## src/rtl/alu_share_arb.sv

```systemverilog
// Two-requester round-robin arbiter that time-shares one accum5 ALU datapath.
// A transaction is latched in IDLE, issued for one cycle, waited out for the
// ALU latency, captured, and returned to the winner with a one-cycle done.
module alu_share_arb #(
    parameter int W         = 4,
    parameter int LAT       = 1,
    parameter int NUM_MODES = 12
) (
    input  logic         Clk,
    input  logic         nReset,
    input  logic         req0,
    input  logic [W-1:0] a0,
    input  logic [W-1:0] b0,
    input  logic [3:0]   m0,
    input  logic         cin0,
    input  logic         req1,
    input  logic [W-1:0] a1,
    input  logic [W-1:0] b1,
    input  logic [3:0]   m1,
    input  logic         cin1,
    output logic         gnt0,
    output logic         gnt1,
    output logic         done0,
    output logic         done1,
    output logic [W-1:0] rsp_r,
    output logic         rsp_of,
    output logic         rsp_err,
    output logic         alu_en,
    output logic [W-1:0] alu_a,
    output logic [W-1:0] alu_b,
    output logic [3:0]   alu_m,
    output logic         alu_cin,
    input  logic [W-1:0] alu_r,
    input  logic         alu_of
);

    typedef enum logic [2:0] {
        S_IDLE,
        S_ISSUE,
        S_WAIT,
        S_CAPT,
        S_DONE
    } state_t;

    localparam int CW = 4;
    // WAIT spans LAT-1 cycles: the counter is loaded with LAT-2 and WAIT exits on zero
    localparam logic [CW-1:0] WAIT_LOAD = CW'((LAT > 1) ? (LAT - 2) : 0);

    state_t         state;
    state_t         state_nxt;
    logic           rr;
    logic           sel;
    logic [CW-1:0]  cnt;

    logic           any_req;
    logic           pick1;
    logic [W-1:0]   pick_a;
    logic [W-1:0]   pick_b;
    logic [3:0]     pick_m;
    logic           pick_cin;
    logic           pick_legal;

    // Winner selection: a lone requester wins, contention goes to the rr pointer
    always_comb begin
        any_req    = req0 | req1;
        pick1      = req1 & (~req0 | rr);
        pick_a     = pick1 ? a1   : a0;
        pick_b     = pick1 ? b1   : b0;
        pick_m     = pick1 ? m1   : m0;
        pick_cin   = pick1 ? cin1 : cin0;
        pick_legal = ({28'd0, pick_m} < 32'(NUM_MODES));
    end

    // State register
    always_ff @(posedge Clk) begin
        if (!nReset) begin
            state <= S_IDLE;
        end else begin
            state <= state_nxt;
        end
    end

    // Next-state logic
    always_comb begin
        state_nxt = state;
        case (state)
            S_IDLE: begin
                if (any_req) begin
                    state_nxt = pick_legal ? S_ISSUE : S_DONE;
                end
            end
            S_ISSUE: state_nxt = (LAT > 1) ? S_WAIT : S_CAPT;
            S_WAIT: begin
                if (cnt == '0) begin
                    state_nxt = S_CAPT;
                end
            end
            S_CAPT:  state_nxt = S_DONE;
            S_DONE:  state_nxt = S_IDLE;
            default: state_nxt = S_IDLE;
        endcase
    end

    // Operand latch, wait counter, response capture and rr pointer
    // The alu_* output registers double as the operand latches; an illegal
    // request never loads them, so they keep their last issued values.
    always_ff @(posedge Clk) begin
        if (!nReset) begin
            rr      <= 1'b0;
            sel     <= 1'b0;
            cnt     <= '0;
            alu_a   <= '0;
            alu_b   <= '0;
            alu_m   <= '0;
            alu_cin <= 1'b0;
            rsp_r   <= '0;
            rsp_of  <= 1'b0;
            rsp_err <= 1'b0;
        end else begin
            case (state)
                S_IDLE: begin
                    if (any_req) begin
                        sel <= pick1;
                        if (pick_legal) begin
                            alu_a   <= pick_a;
                            alu_b   <= pick_b;
                            alu_m   <= pick_m;
                            alu_cin <= pick_cin;
                        end else begin
                            rsp_r   <= '0;
                            rsp_of  <= 1'b0;
                            rsp_err <= 1'b1;
                        end
                    end
                end
                S_ISSUE: begin
                    cnt <= WAIT_LOAD;
                end
                S_WAIT: begin
                    if (cnt != '0) begin
                        cnt <= cnt - CW'(1);
                    end
                end
                S_CAPT: begin
                    rsp_r   <= alu_r;
                    rsp_of  <= alu_of;
                    rsp_err <= 1'b0;
                end
                S_DONE: begin
                    rr      <= ~sel;
                    rsp_r   <= '0;
                    rsp_of  <= 1'b0;
                    rsp_err <= 1'b0;
                end
                default: begin
                    cnt <= '0;
                end
            endcase
        end
    end

    // Grant, done and issue strobes decoded from state and the selected requester
    always_comb begin
        gnt0   = (state != S_IDLE) & ~sel;
        gnt1   = (state != S_IDLE) &  sel;
        done0  = (state == S_DONE) & ~sel;
        done1  = (state == S_DONE) &  sel;
        alu_en = (state == S_ISSUE);
    end

endmodule
```

## config.mk

```make
export PLATFORM = asap7
export DESIGN_NAME = alu_share_arb
export DESIGN_NICKNAME = d
export VERILOG_FILES = /design/src/rtl/alu_share_arb.sv
export SDC_FILE = /design/constraint.sdc
export NUM_CORES = 1
export LEC_CHECK = 0
export BUFFER_PORTS_ARGS = -buffer_cell BUFx2_ASAP7_75t_R
export CAP_MARGIN = 40
export CORE_ASPECT_RATIO = 0.8
export CORE_MARGIN = 1.2
export CORE_UTILIZATION = 53
export CORNER = BC
export CTS_BUF_LIST = BUFx8_ASAP7_75t_R
export DETAILED_ROUTE_END_ITERATION = 10
export GPL_TIMING_DRIVEN = 0
export PLACE_DENSITY = 0.82
export SLEW_MARGIN = 20
export SYNTH_ARGS = -nofsm -noshare
export SYNTH_HDL_FRONTEND = slang
export SYNTH_SLANG_ARGS = --single-unit
export TNS_END_PERCENT = 100
```

## constraint.sdc

```tcl
# times in ps, capacitances in fF
create_clock -name Clk -period 200 [get_ports Clk]
set_input_delay 10 -clock Clk [delete_from_list [all_inputs] [get_ports Clk]]
set_output_delay 10 -clock Clk [all_outputs]
set_load 5 [all_outputs]
```

# Word-level counts from Yosys, hierarchy flattened

Index checks and enable logic that the tools add are counted.

Bits in registers: 28
Input port bits: 35
Output and inout bits: 24

Add/sub/neg operators: 1
$lt $le $gt $ge: 1
Eq/ne operators: 8
Multiplexer cells: 19
Bitwise logic cells: 10
Reductions and logical operators: 14

Operators by type and width:

| operator            | number |
|---|---|
| $mux 4              | 6 |
| $pmux 3 s4          | 1 |
| $pmux 4 s3          | 1 |
| $mux 3              | 3 |
| $reduce_and 3->1    | 3 |
| $ne 2x2->1 const B  | 4 |
| $pmux 4 s2          | 1 |
| $eq 3x2->1 const B  | 2 |
| $reduce_and 2->1    | 3 |
| $reduce_bool 3->1   | 2 |
| $and 1x1->1         | 5 |
| $mux 1              | 5 |
| $logic_not 4->1     | 1 |
| $lt 4x4->1 const B  | 1 |
| $reduce_bool 4->1   | 1 |
| $sub 4x1->4 const B | 1 |
| $eq 3x1->1 const B  | 1 |
| $eq 3x3->1 const B  | 1 |
| $logic_not 3->1     | 1 |
| $not 1->1           | 3 |
| $pmux 1 s3          | 1 |
| $reduce_or 3->1     | 1 |
| $or 1x1->1          | 2 |
| $pmux 1 s2          | 1 |
| 2 further kinds     | 2 |

# Logic depth before layout (Yosys ltp)

Gate-level depths: netlist of the first run.

Depth after elaboration: 8
Gate-level depth with buffers: 7
Gate-level depth less buffers: 4

# Worst setup path before layout of the first run

OpenSTA, ideal clock, no wires.

Kind: flip-flop to flip-flop
From: register rr
To: register state[0]
Setup time: 15.2 ps
Arrival: 158.7 ps
Data required time: 184.8 ps
Slack: 26.1 ps
Cell stages (with the launch flop): 7
Cell sequence: DFFHQNx1 NAND2x1 AO21x1 BUFx3 BUFx6f AND3x1 OA211x2

Longest elaborated chain between the ends: 7

Ends and longest elaborated chain:

| what                   | line | text |
|---|---|---|
| from (decl)            | 51   | `logic rr;` |
| from (signal assigned) | 150  | `rr <= ~sel;` |
| $or 1x1->1             | 66   | `pick1 = req1 & (~req0 \| rr);` |
| $and 1x1->1            | 66   |  |
| $mux 4                 | 69   | `pick_m = pick1 ? m1 : m0;` |
| $lt 4x4->1             | 71   | `pick_legal = ({28'd0, pick_m} < 32'(NUM_MODES));` |
| $mux 3                 | 89   | `state_nxt = pick_legal ? S_ISSUE : S_DONE;` |
| $mux 3                 | 88   | `if (any_req) begin` |
| $pmux 3 s4             | 86   | `case (state)` |
| to (signal assigned)   | 79   | `state <= state_nxt;` |
| to (decl)              | 49   | `state_t state;` |

No other way between the ends. The select of a mux whose other input is x is not followed.
A chain may end at the register's enable or synchronous reset.

# Worst setup path in the final report of the first run

From: register state[1]
To: output done1

Longest elaborated chain between the ends: 2

Ends and longest elaborated chain:

| what        | line | text |
|---|---|---|
| $eq 3x3->1  | 167  | `done1 = (state == S_DONE) & sel;` |
| $and 1x1->1 | 167  |  |
| to (decl)   | 24   | `output logic done1,` |

No other way between the ends.

==> impl_metrics.ini, run 1 <==
[place]
dp.cells = 286
numPortBuffers = 57
dpl.hpwl_um = 405
place_congestion = 0.543

[worst_setup_path]
start_kind = register
worstPathRequired_ps = 190
critPathKind = register to primary output
worstPathMaxFanout = 10
worstPathArrival_ps = 174
cp-end-kind = primary output

[route]
ant_nets = 0
first_pass_iters = 4
via_per_inst = 6.57
drc = 0
num_vias = 1959
wl_um = 506
wl_per_cell_um = 1.70
drt_iter0_markers = 17

[timing]
hold_viol_final = 0
finClkSkew_ps = 1.52
setup_violations = 0
rsz0062_at_grt = false
slew_headroom_pct = 86.5
drv_slew = 0
min_period_over_period_pct = 91.9
tightest_slew_ps = 43.0
max_freq_ghz = 5.44
tns_ps = 0
layout_min_cycle_time_ps = 184

[clock_network]
clock_path_buffers = 2
cts_root_buf = BUFx8
clk_latency_ps = 36
cts_max_level = 1
path_clk_slew_ps = 15
numCtsBuffers = 3
cts_sinks = 28
cts_tree = built

[final_layout]
drive_above_1_share_pct = 53.9
area_delta_synth_final_pct = 27.1
fin_cells = 298
final_net_count = 290
diodes = 0

[floorplanning]
core_area_um2 = 44.9
fp-row-count = 22
start_util_pct = 55.2
die_height_um = 8.52
die-area_um2 = 85.6
io_pins = 59
dieWidth_um = 10.0

[min_path]
hold_path.class = primary input to register

[yosys]
synth_xor_area_share_pct = 0
synth_comb_area_leader = compound AO/OA/AOI/OAI gates
synth_area_leaders = DFFHQNx1 33%, AO31x2 10%, OA211x2 6.6%, OA21x2 5.3%, AO21x1 5.3%
syn_nets = 220
yosys.area.top_type = DFFHQNx1
netlist_top_cells_count = 28 x DFFHQNx1, 28 x INVx1, 15 x AO21x1, 14 x OA211x2, 13 x OA21x2
avgSynthCellArea_um2 = 0.134
synth-compound-area-share_pct = 38.3
synthCells = 185
synth_flop_cell = DFFHQNx1
synth_async_sr_flop_share_pct = 0
synth-simple-area-share_pct = 16.8
synth_top_area_share_pct = 32.9
ys_types = 30
syn-cell-area_um2 = 24.8
seq_area_frac_synth_pct = 32.9
synth-seq-cells = 28
synth_fa_ha_area_share_pct = 0
yosys_warnings = 1

[pwr]
power_density_nw_per_um2 = 27900
vdd_drop_max_mv = 8.51
power_leakage_nw = 18.9

[grt]
grt_pass1_wl_um = 812
grt_usage_pct = 7.40
grt_max_degree = 16
overflow = 0
grt_pass1_vias = 1856

[run]
maxCapViolations = 0

[status]
status = finished clean
## registers in the layout, indices dropped and copies added, names as in the netlist
name	flops
rsp_r	4
rsp_err	1
sel	1
rr	1
alu_cin	1
rsp_of	1
state	3
cnt	4
alu_b	4
alu_a	4
alu_m	4
## power by group
| group | internal [W] | switching [W] | total, W |
|---|---|---|---|
| registers | 0.000271 | 0.0000178 | 0.000289 |
| clock network | 0.0000908 | 0.0000677 | 0.000159 |
| logic | 0.000206 | 0.000226 | 0.000432 |
| total | 0.000568 | 0.000312 | 0.000879 |
## layout by cell type, fill, tap and decap left out
master / count
DFFHQNx1: 28
AND2x2: 7
OAI21x1: 1
INVx2: 1
OR2x2: 1
AO33x2: 1
BUFx3: 1
BUFx6f: 8
AOI22x1: 1
AO32x1: 9
AOI211x1: 1
NOR3x1: 1
AO21x1: 15
AOI21x1: 4
OAI22x1: 1
AND2x4: 1
BUFx2: 71
NOR2x2: 1
OA21x2: 13
NOR2x1: 2
OR3x1: 5
INVx1: 28
AOI221x1: 2
AND3x1: 8
AO31x2: 11
AND4x1: 4
OA211x2: 14
NAND3x2: 2
NAND2x1: 7
BUFx8: 4
AND3x2: 1
## cell families (layout without fill, tap and decap cells)
| logic type | after synthesis | count (layout) |
|---|---|---|
| AO/OA/AOI/OAI | 73 | 73 |
| buffers and inverters | 44 | 113 |
| AND/OR/NAND/NOR | 40 | 40 |
| flip-flops | 28 | 28 |
## timing repair
action | 4_1_cts | 5_1_grt
setup buffers | 0 | 0
endpoints found under the hold margin | 7 | 1
resized for setup | 0 | 0
hold buffers | 7 | 1
## layout make-up
| class | instances | area [um2] |
|---|---|---|
| sequential | 28 | 8.16 |
| fill | 251 | 13.4 |
| inverter | 29 | 1.28 |
| clock buffer | 4 | 0.700 |
| tap | 44 | 1.28 |
| buffer | 15 | 1.69 |
| timing repair buffer | 65 | 4.74 |
| multi-input combinational | 113 | 13.7 |
## stage by stage
step           hold slack (ps)  setup WS (ps)  cell area (um2)  total power (W)  util (%)
6_report                 0.699           16.2             31.5         0.000879      70.2
2_1_floorplan             15.2           26.1             24.8         0.000645         -
4_1_cts                  0.155           16.4             31.4         0.000881      70.0
3_5_place_dp              27.2           19.3             30.2         0.000725      67.3
3_3_place_gp              26.9           20.6             30.2         0.000722      67.3
5_1_grt                  0.569           10.9             31.5         0.000905      70.2
## path summary, 6_finish.rpt
kind,to,slack [ps],cells past startpoint,start
worst min register to register,cnt[3],37,1,cnt[3]
worst max-delay path,done1,16,5,state[1]
worst min-delay path,rsp_r[3],0.7,3,alu_r[3]
worst max register to register,alu_a[0],22,6,rr
## critical path, cell delays in order, from the launching register on
cell and delay, ps:
DFFHQNx1 49, BUFx6f 21, NAND2x1 14, OR3x1 25, INVx1 7, BUFx2 19
## layer usage
layer,routed length [um],share of wire [%],global-route usage (%)
M5,51,10,4.92
M4,34,6.7,2.25
M6,0,0,0
M3,220,43,13.7
M7,0,0,0
M2,199,39,15.5
Note: power is estimated with default switching activity, not from simulation.
==> run 2: changes to the inputs <==
--- a/config.mk
+++ b/config.mk
@@ -15,6 +15,7 @@
 export DETAILED_ROUTE_END_ITERATION = 10
 export GPL_TIMING_DRIVEN = 0
 export PLACE_DENSITY = 0.82
+export RECOVER_POWER = 100
 export SLEW_MARGIN = 20
 export SYNTH_ARGS = -nofsm -noshare
 export SYNTH_HDL_FRONTEND = slang
==> run 2 against run 1 <==
Net effect:
- combinational power decreased by 0.9%
- cell count stayed put
- hold slack better by 0.20 ps
- sequential share of layout area is 0.072 points higher
- clock power is essentially flat
- sequential cell count unchanged
- via count is essentially flat
- non-clock buffer count stayed put
- total power down 0.51%
- clock skew increased by 0.13 ps
- first-iteration DRC count is 18% lower
- die area unchanged
- largest cell class unchanged
- highest routed layer unchanged
==> impl_metrics.ini, run 2 (synthesis gave the netlist of run 1 again) <==
[status]
status = finished clean

[timing]
min_period_over_period_pct = 93.4
finClkSkew_ps = 1.64
layout_min_cycle_time_ps = 187
setup_violations = 0
rsz0062_at_grt = false
hold_viol_final = 0
drv_slew = 0
tightest_slew_ps = 60.4
tns_ps = 0
max_freq_ghz = 5.35
slew_headroom_pct = 81.1
setup_ws_ps = 13.2

[route]
first_pass_iters = 2
wl_um = 506
wl_per_cell_um = 1.70
drt_iter0_markers = 14
drc = 0
num_vias = 1958
ant_nets = 0
via_per_inst = 6.57

[pwr]
power_leakage_nw = 18.8
vdd_drop_max_mv = 8.49
power_density_nw_per_um2 = 27800

[worst_setup_path]
cp-end-kind = register
rr_endpoint = alu_a[1]
worstPathRequired_ps = 229
worstPathArrival_ps = 216
start_kind = register
worstPathMaxFanout = 10
ff2ff_setup_slack_ps = 13
reg2reg_depth = 6
timing.rr.start = state[0]
critPathKind = register to register

[grt]
grt_pass1_vias = 1856
grt_max_degree = 16
grt_pass1_wl_um = 812
grt_usage_pct = 7.40
overflow = 0

[min_path]
min_to = rsp_r[3]
hold_path.class = primary input to register
holdCritStartpoint = alu_r[3]
holdPathStages = 3

[run]
maxCapViolations = 0

[floorplanning]
start_util_pct = 55.2
io_pins = 59
fp-row-count = 22
die_height_um = 8.52
die-area_um2 = 85.6
core_area_um2 = 44.9
dieWidth_um = 10.0

[final_layout]
fin_cells = 298
final_net_count = 290
seqCellArea_um2 = 8.16
fin_util_pct = 70.0
diodes = 0
drive_above_1_share_pct = 53.1
area_delta_synth_final_pct = 26.7
final_common_cell = BUFx2
final_area_um2 = 31.4
most-common-layout-cells = 72 x BUFx2, 28 x INVx1, 28 x DFFHQNx1
multiInputGateArea_um2 = 13.6
n_fill_cell = 251

[place]
placed_area_um2 = 30.2
dp.cells = 286
dp_slack_ps = 19.3
numPortBuffers = 57
dpl.hpwl_um = 405
place_congestion = 0.543

[clock_network]
cts_tree = built
clk_latency_ps = 36
clock_path_buffers = 2
cts_setup_buffers = 0
cts_sinks = 28
cts_root_buf = BUFx8
cts_max_level = 1
path_clk_slew_ps = 15
numCtsBuffers = 3
==> run 2: changes by cell type in the layout (fill, tap and decap cells not counted) <==
cell / delta
BUFx3: -1
AND3x1: +1
AND3x2: -1
NOR2x2: -1
NOR2x1: +1
BUFx2: +1
==> run 2: routing by layer <==
| metal | global-route usage (%) | wire (um) | vias to the layer above | part of all wire [%] |
|---|---|---|---|---|
| M1 | - | - | 797 | - |
| M2 | 15.5 | 199 | 1006 | 39 |
| M3 | 13.7 | 219 | 106 | 43 |
| M4 | 2.25 | 35 | 49 | 6.9 |
| M5 | 4.92 | 51 | 0 | 10 |
| M6 | 0 | 0 | 0 | 0 |
| M7 | 0 | 0 | - | 0 |
==> run 2: final cells by class <==
| cell class | instances | share of cell area, % |
|---|---|---|
| multi-input combinational | 113 | 43.2 |
| sequential | 28 | 26.0 |
| timing repair buffer | 65 | 15.1 |
| buffer | 15 | 5.33 |
| inverter | 29 | 4.08 |
| tap | 44 | 4.08 |
| clock buffer | 4 | 2.23 |
==> run 2: worst max path at each step <==
stage | from | to | slack (ps) | cells after the start
3_5_place_dp | rr | state[0] | 19 | 6
6_report | state[0] | alu_a[1] | 13 | 6
2_1_floorplan | rr | state[0] | 26 | 6
5_1_grt | state[0] | alu_a[2] | 7 | 6
4_1_cts | state[1] | done1 | 16 | 5
3_3_place_gp | rr | state[0] | 21 | 6
==> run 2: critical path, stage by stage, from the launching register on <==
cell,delay (ps)
DFFHQNx1,38
BUFx6f,19
NAND3x2,17
NOR2x1,34
NAND3x2,28
BUFx6f,19
OA211x2,20
==> run 2: power breakdown <==
group          internal [W]  leakage [nW]  total, W  switching, W
clock network     0.0000908         0.609  0.000158     0.0000674
logic              0.000203          13.6  0.000428      0.000224
registers          0.000271          4.56  0.000289     0.0000178
total              0.000565          18.8  0.000875      0.000310
==> run 2: timing repair <==
item                                   in CTS  in global routing
hold buffers                                7                  1
gates resized for setup                     0                  0
endpoints found under the hold margin       7                  1
==> run 2: metrics by stage <==
step | hold WS (ps) | total power (W)
final | 0.896 | 0.000875
after global routing | 0.569 | 0.000901
after CTS | 0.155 | 0.000881
after detailed placement | 27.2 | 0.000725
after global placement | 26.9 | 0.000722
after floorplan | 15.2 | 0.000645
==> run 3: changes to the inputs <==
--- a/config.mk
+++ b/config.mk
@@ -7,14 +7,16 @@
 export LEC_CHECK = 0
 export BUFFER_PORTS_ARGS = -buffer_cell BUFx2_ASAP7_75t_R
 export CAP_MARGIN = 40
+export CELL_PAD_IN_SITES_DETAIL_PLACEMENT = 0
+export CELL_PAD_IN_SITES_GLOBAL_PLACEMENT = 2
 export CORE_ASPECT_RATIO = 0.8
 export CORE_MARGIN = 1.2
-export CORE_UTILIZATION = 53
+export CORE_UTILIZATION = 34
 export CORNER = BC
 export CTS_BUF_LIST = BUFx8_ASAP7_75t_R
 export DETAILED_ROUTE_END_ITERATION = 10
 export GPL_TIMING_DRIVEN = 0
-export PLACE_DENSITY = 0.82
+export PLACE_DENSITY_LB_ADDON = 0.1
 export RECOVER_POWER = 100
 export SLEW_MARGIN = 20
 export SYNTH_ARGS = -nofsm -noshare
==> run 3 against run 2 <==
Net effect:
- die area grew 40%
- hold slack better by 0.55 ps
- largest power group unchanged
- via count is 1.6% lower
- first-iteration DRC count grew to 3.3 times the previous value
- combinational power hardly changed
==> impl_metrics.ini, run 3 (synthesis gave the netlist of run 1 again) <==
[status]
status = finished clean

[pwr]
power_leakage_nw = 18.5
seqPwrFrac_pct = 33.6
vdd_drop_max_mv = 7.57
combPwrFrac_pct = 49.7
finalPower_w = 0.000857
intPower_w = 0.000543
swShare_pct = 36.7
pwr-share-clk_pct = 16.8
p_sw_w = 0.000315
power_density_nw_per_um2 = 27000

[timing]
max_freq_ghz = 5.36
min_period_over_period_pct = 93.3
rsz0062_at_grt = false
drv_slew = 0
tightest_slew_ps = 44.7
finClkSkew_ps = 1.92
setup_violations = 0
hold_slack_ps = 1.44
hold_viol_final = 0
tns_ps = 0
layout_min_cycle_time_ps = 187
slew_headroom_pct = 86.0

[grt]
grt_usage_pct = 5.80
grt_pass1_vias = 1935
grt_max_degree = 17
grt_pass1_wl_um = 886
overflow = 0

[place]
numPortBuffers = 57
place_congestion = 0.536
dp.cells = 296
dpl.hpwl_um = 440

[route]
wl_m4_um = 43
wl_per_cell_um = 1.78
ant_nets = 0
via_per_inst = 6.18
wl_m2_um = 244
drc = 0
route.m3.wl_um = 233
drt_iter0_markers = 46
num_vias = 1927
wl_um = 555
first_pass_iters = 2

[worst_setup_path]
cp-startpoint = state[0]
cp-end-kind = register
critPathKind = register to register
rr_endpoint = alu_a[0]
worstPathMaxFanout = 10
cp_slowest_stage_delay_ps = 35
start_kind = register
crit_family = simple AND/OR/NAND/NOR gates
crit_path_cell_trace = BUFx2 > NAND3x2 > NOR2x2 > NAND3x1 > BUFx6f > OA211x2
ff2ff_setup_slack_ps = 13
reg2reg_depth = 6
critPathSlowestCell = DFFHQNx1
timing.rr.start = state[0]
worstPathRequired_ps = 230
worstPathArrival_ps = 217
cp_num_buf_inv = 2

[final_layout]
n_fill_cell = 405
final_net_count = 294
most-common-layout-cells = 77 x BUFx2, 28 x INVx1, 28 x DFFHQNx1
multiInputGateArea_um2 = 13.5
area_delta_synth_final_pct = 27.9
final_common_cell = BUFx2
fin_cells = 312
drive_above_1_share_pct = 53.9
diodes = 0
seqCellArea_um2 = 8.16

[clock_network]
cts_setup_buffers = 0
cts_max_level = 1
cts_sinks = 28
clk_latency_ps = 36
clock_path_buffers = 2
path_clk_slew_ps = 15
cts_tree = built
cts_resized = 0
numCtsBuffers = 3
cts_root_buf = BUFx8

[min_path]
holdCritStartpoint = req1
hold_path.class = primary input to register
holdPathStages = 4
min_to = alu_m[2]

[floorplanning]
die_height_um = 10.0
start_util_pct = 35.8
fp-row-count = 27
core_area_um2 = 69.3
dieWidth_um = 11.9
die-area_um2 = 120
io_pins = 59

[run]
maxCapViolations = 0
run 3: changes by cell type in the layout (fill, tap and decap cells not counted), sizes merged:
cell  delta
BUF      +3
INV      +1
run 3: per-stage QoR:
step,setup WS (ps),area (um2),util [%]
floorplan,26.1,24.8,-
global placement,17.6,30.5,44.1
detailed placement,17.4,30.5,44.1
CTS,16.0,32.0,46.2
global route,5.99,31.7,45.8
finish,13.5,31.7,45.8
run 3: per-layer routing:
metal,global-route usage [%],part of all wire (%),up-vias
M5,2.24,5.9,0
M7,0,0,-
M1,-,-,806
M6,0,0,0
M4,2.52,7.7,35
M3,10.2,42,93
M2,13.6,44,993
run 3: timing repair:
| action | in CTS | in global routing |
|---|---|---|
| hold buffers | 12 | 0 |
| hold endpoints to repair | 7 | 0 |
| setup endpoints to repair | 0 | 0 |
run 3: worst max path at each step:
stage,endpoint,cells past startpoint
floorplan,state[0],6
global placement,state[0],6
detailed placement,state[0],6
CTS,done1,4
global route,alu_b[1],6
finish,alu_a[0],6
run 3: layout make-up:
type / instances / share of cell area [%]
multi-input combinational: 113 / 42.6
clock inverter: 1 / 0.230
tap: 54 / 4.97
buffer: 15 / 4.87
sequential: 28 / 25.7
clock buffer: 3 / 1.66
inverter: 29 / 4.05
timing repair buffer: 69 / 15.9
run 3: power by group through the flow:
stage,Sequential (W),Clock (W),Combinational [W]
floorplan,0.000295,0,0.000350
global placement,0.000296,0,0.000432
detailed placement,0.000296,0,0.000432
CTS,0.000289,0.000147,0.000437
global route,0.000290,0.000153,0.000445
finish,0.000288,0.000144,0.000426
run 3: tightest hold or removal path, delay by kind of cell:
family / cells / cell delay, ps
buffers and inverters: 1 / 11
and+or+nand+nor: 1 / 11
AOI/OAI and AO/OA: 2 / 16
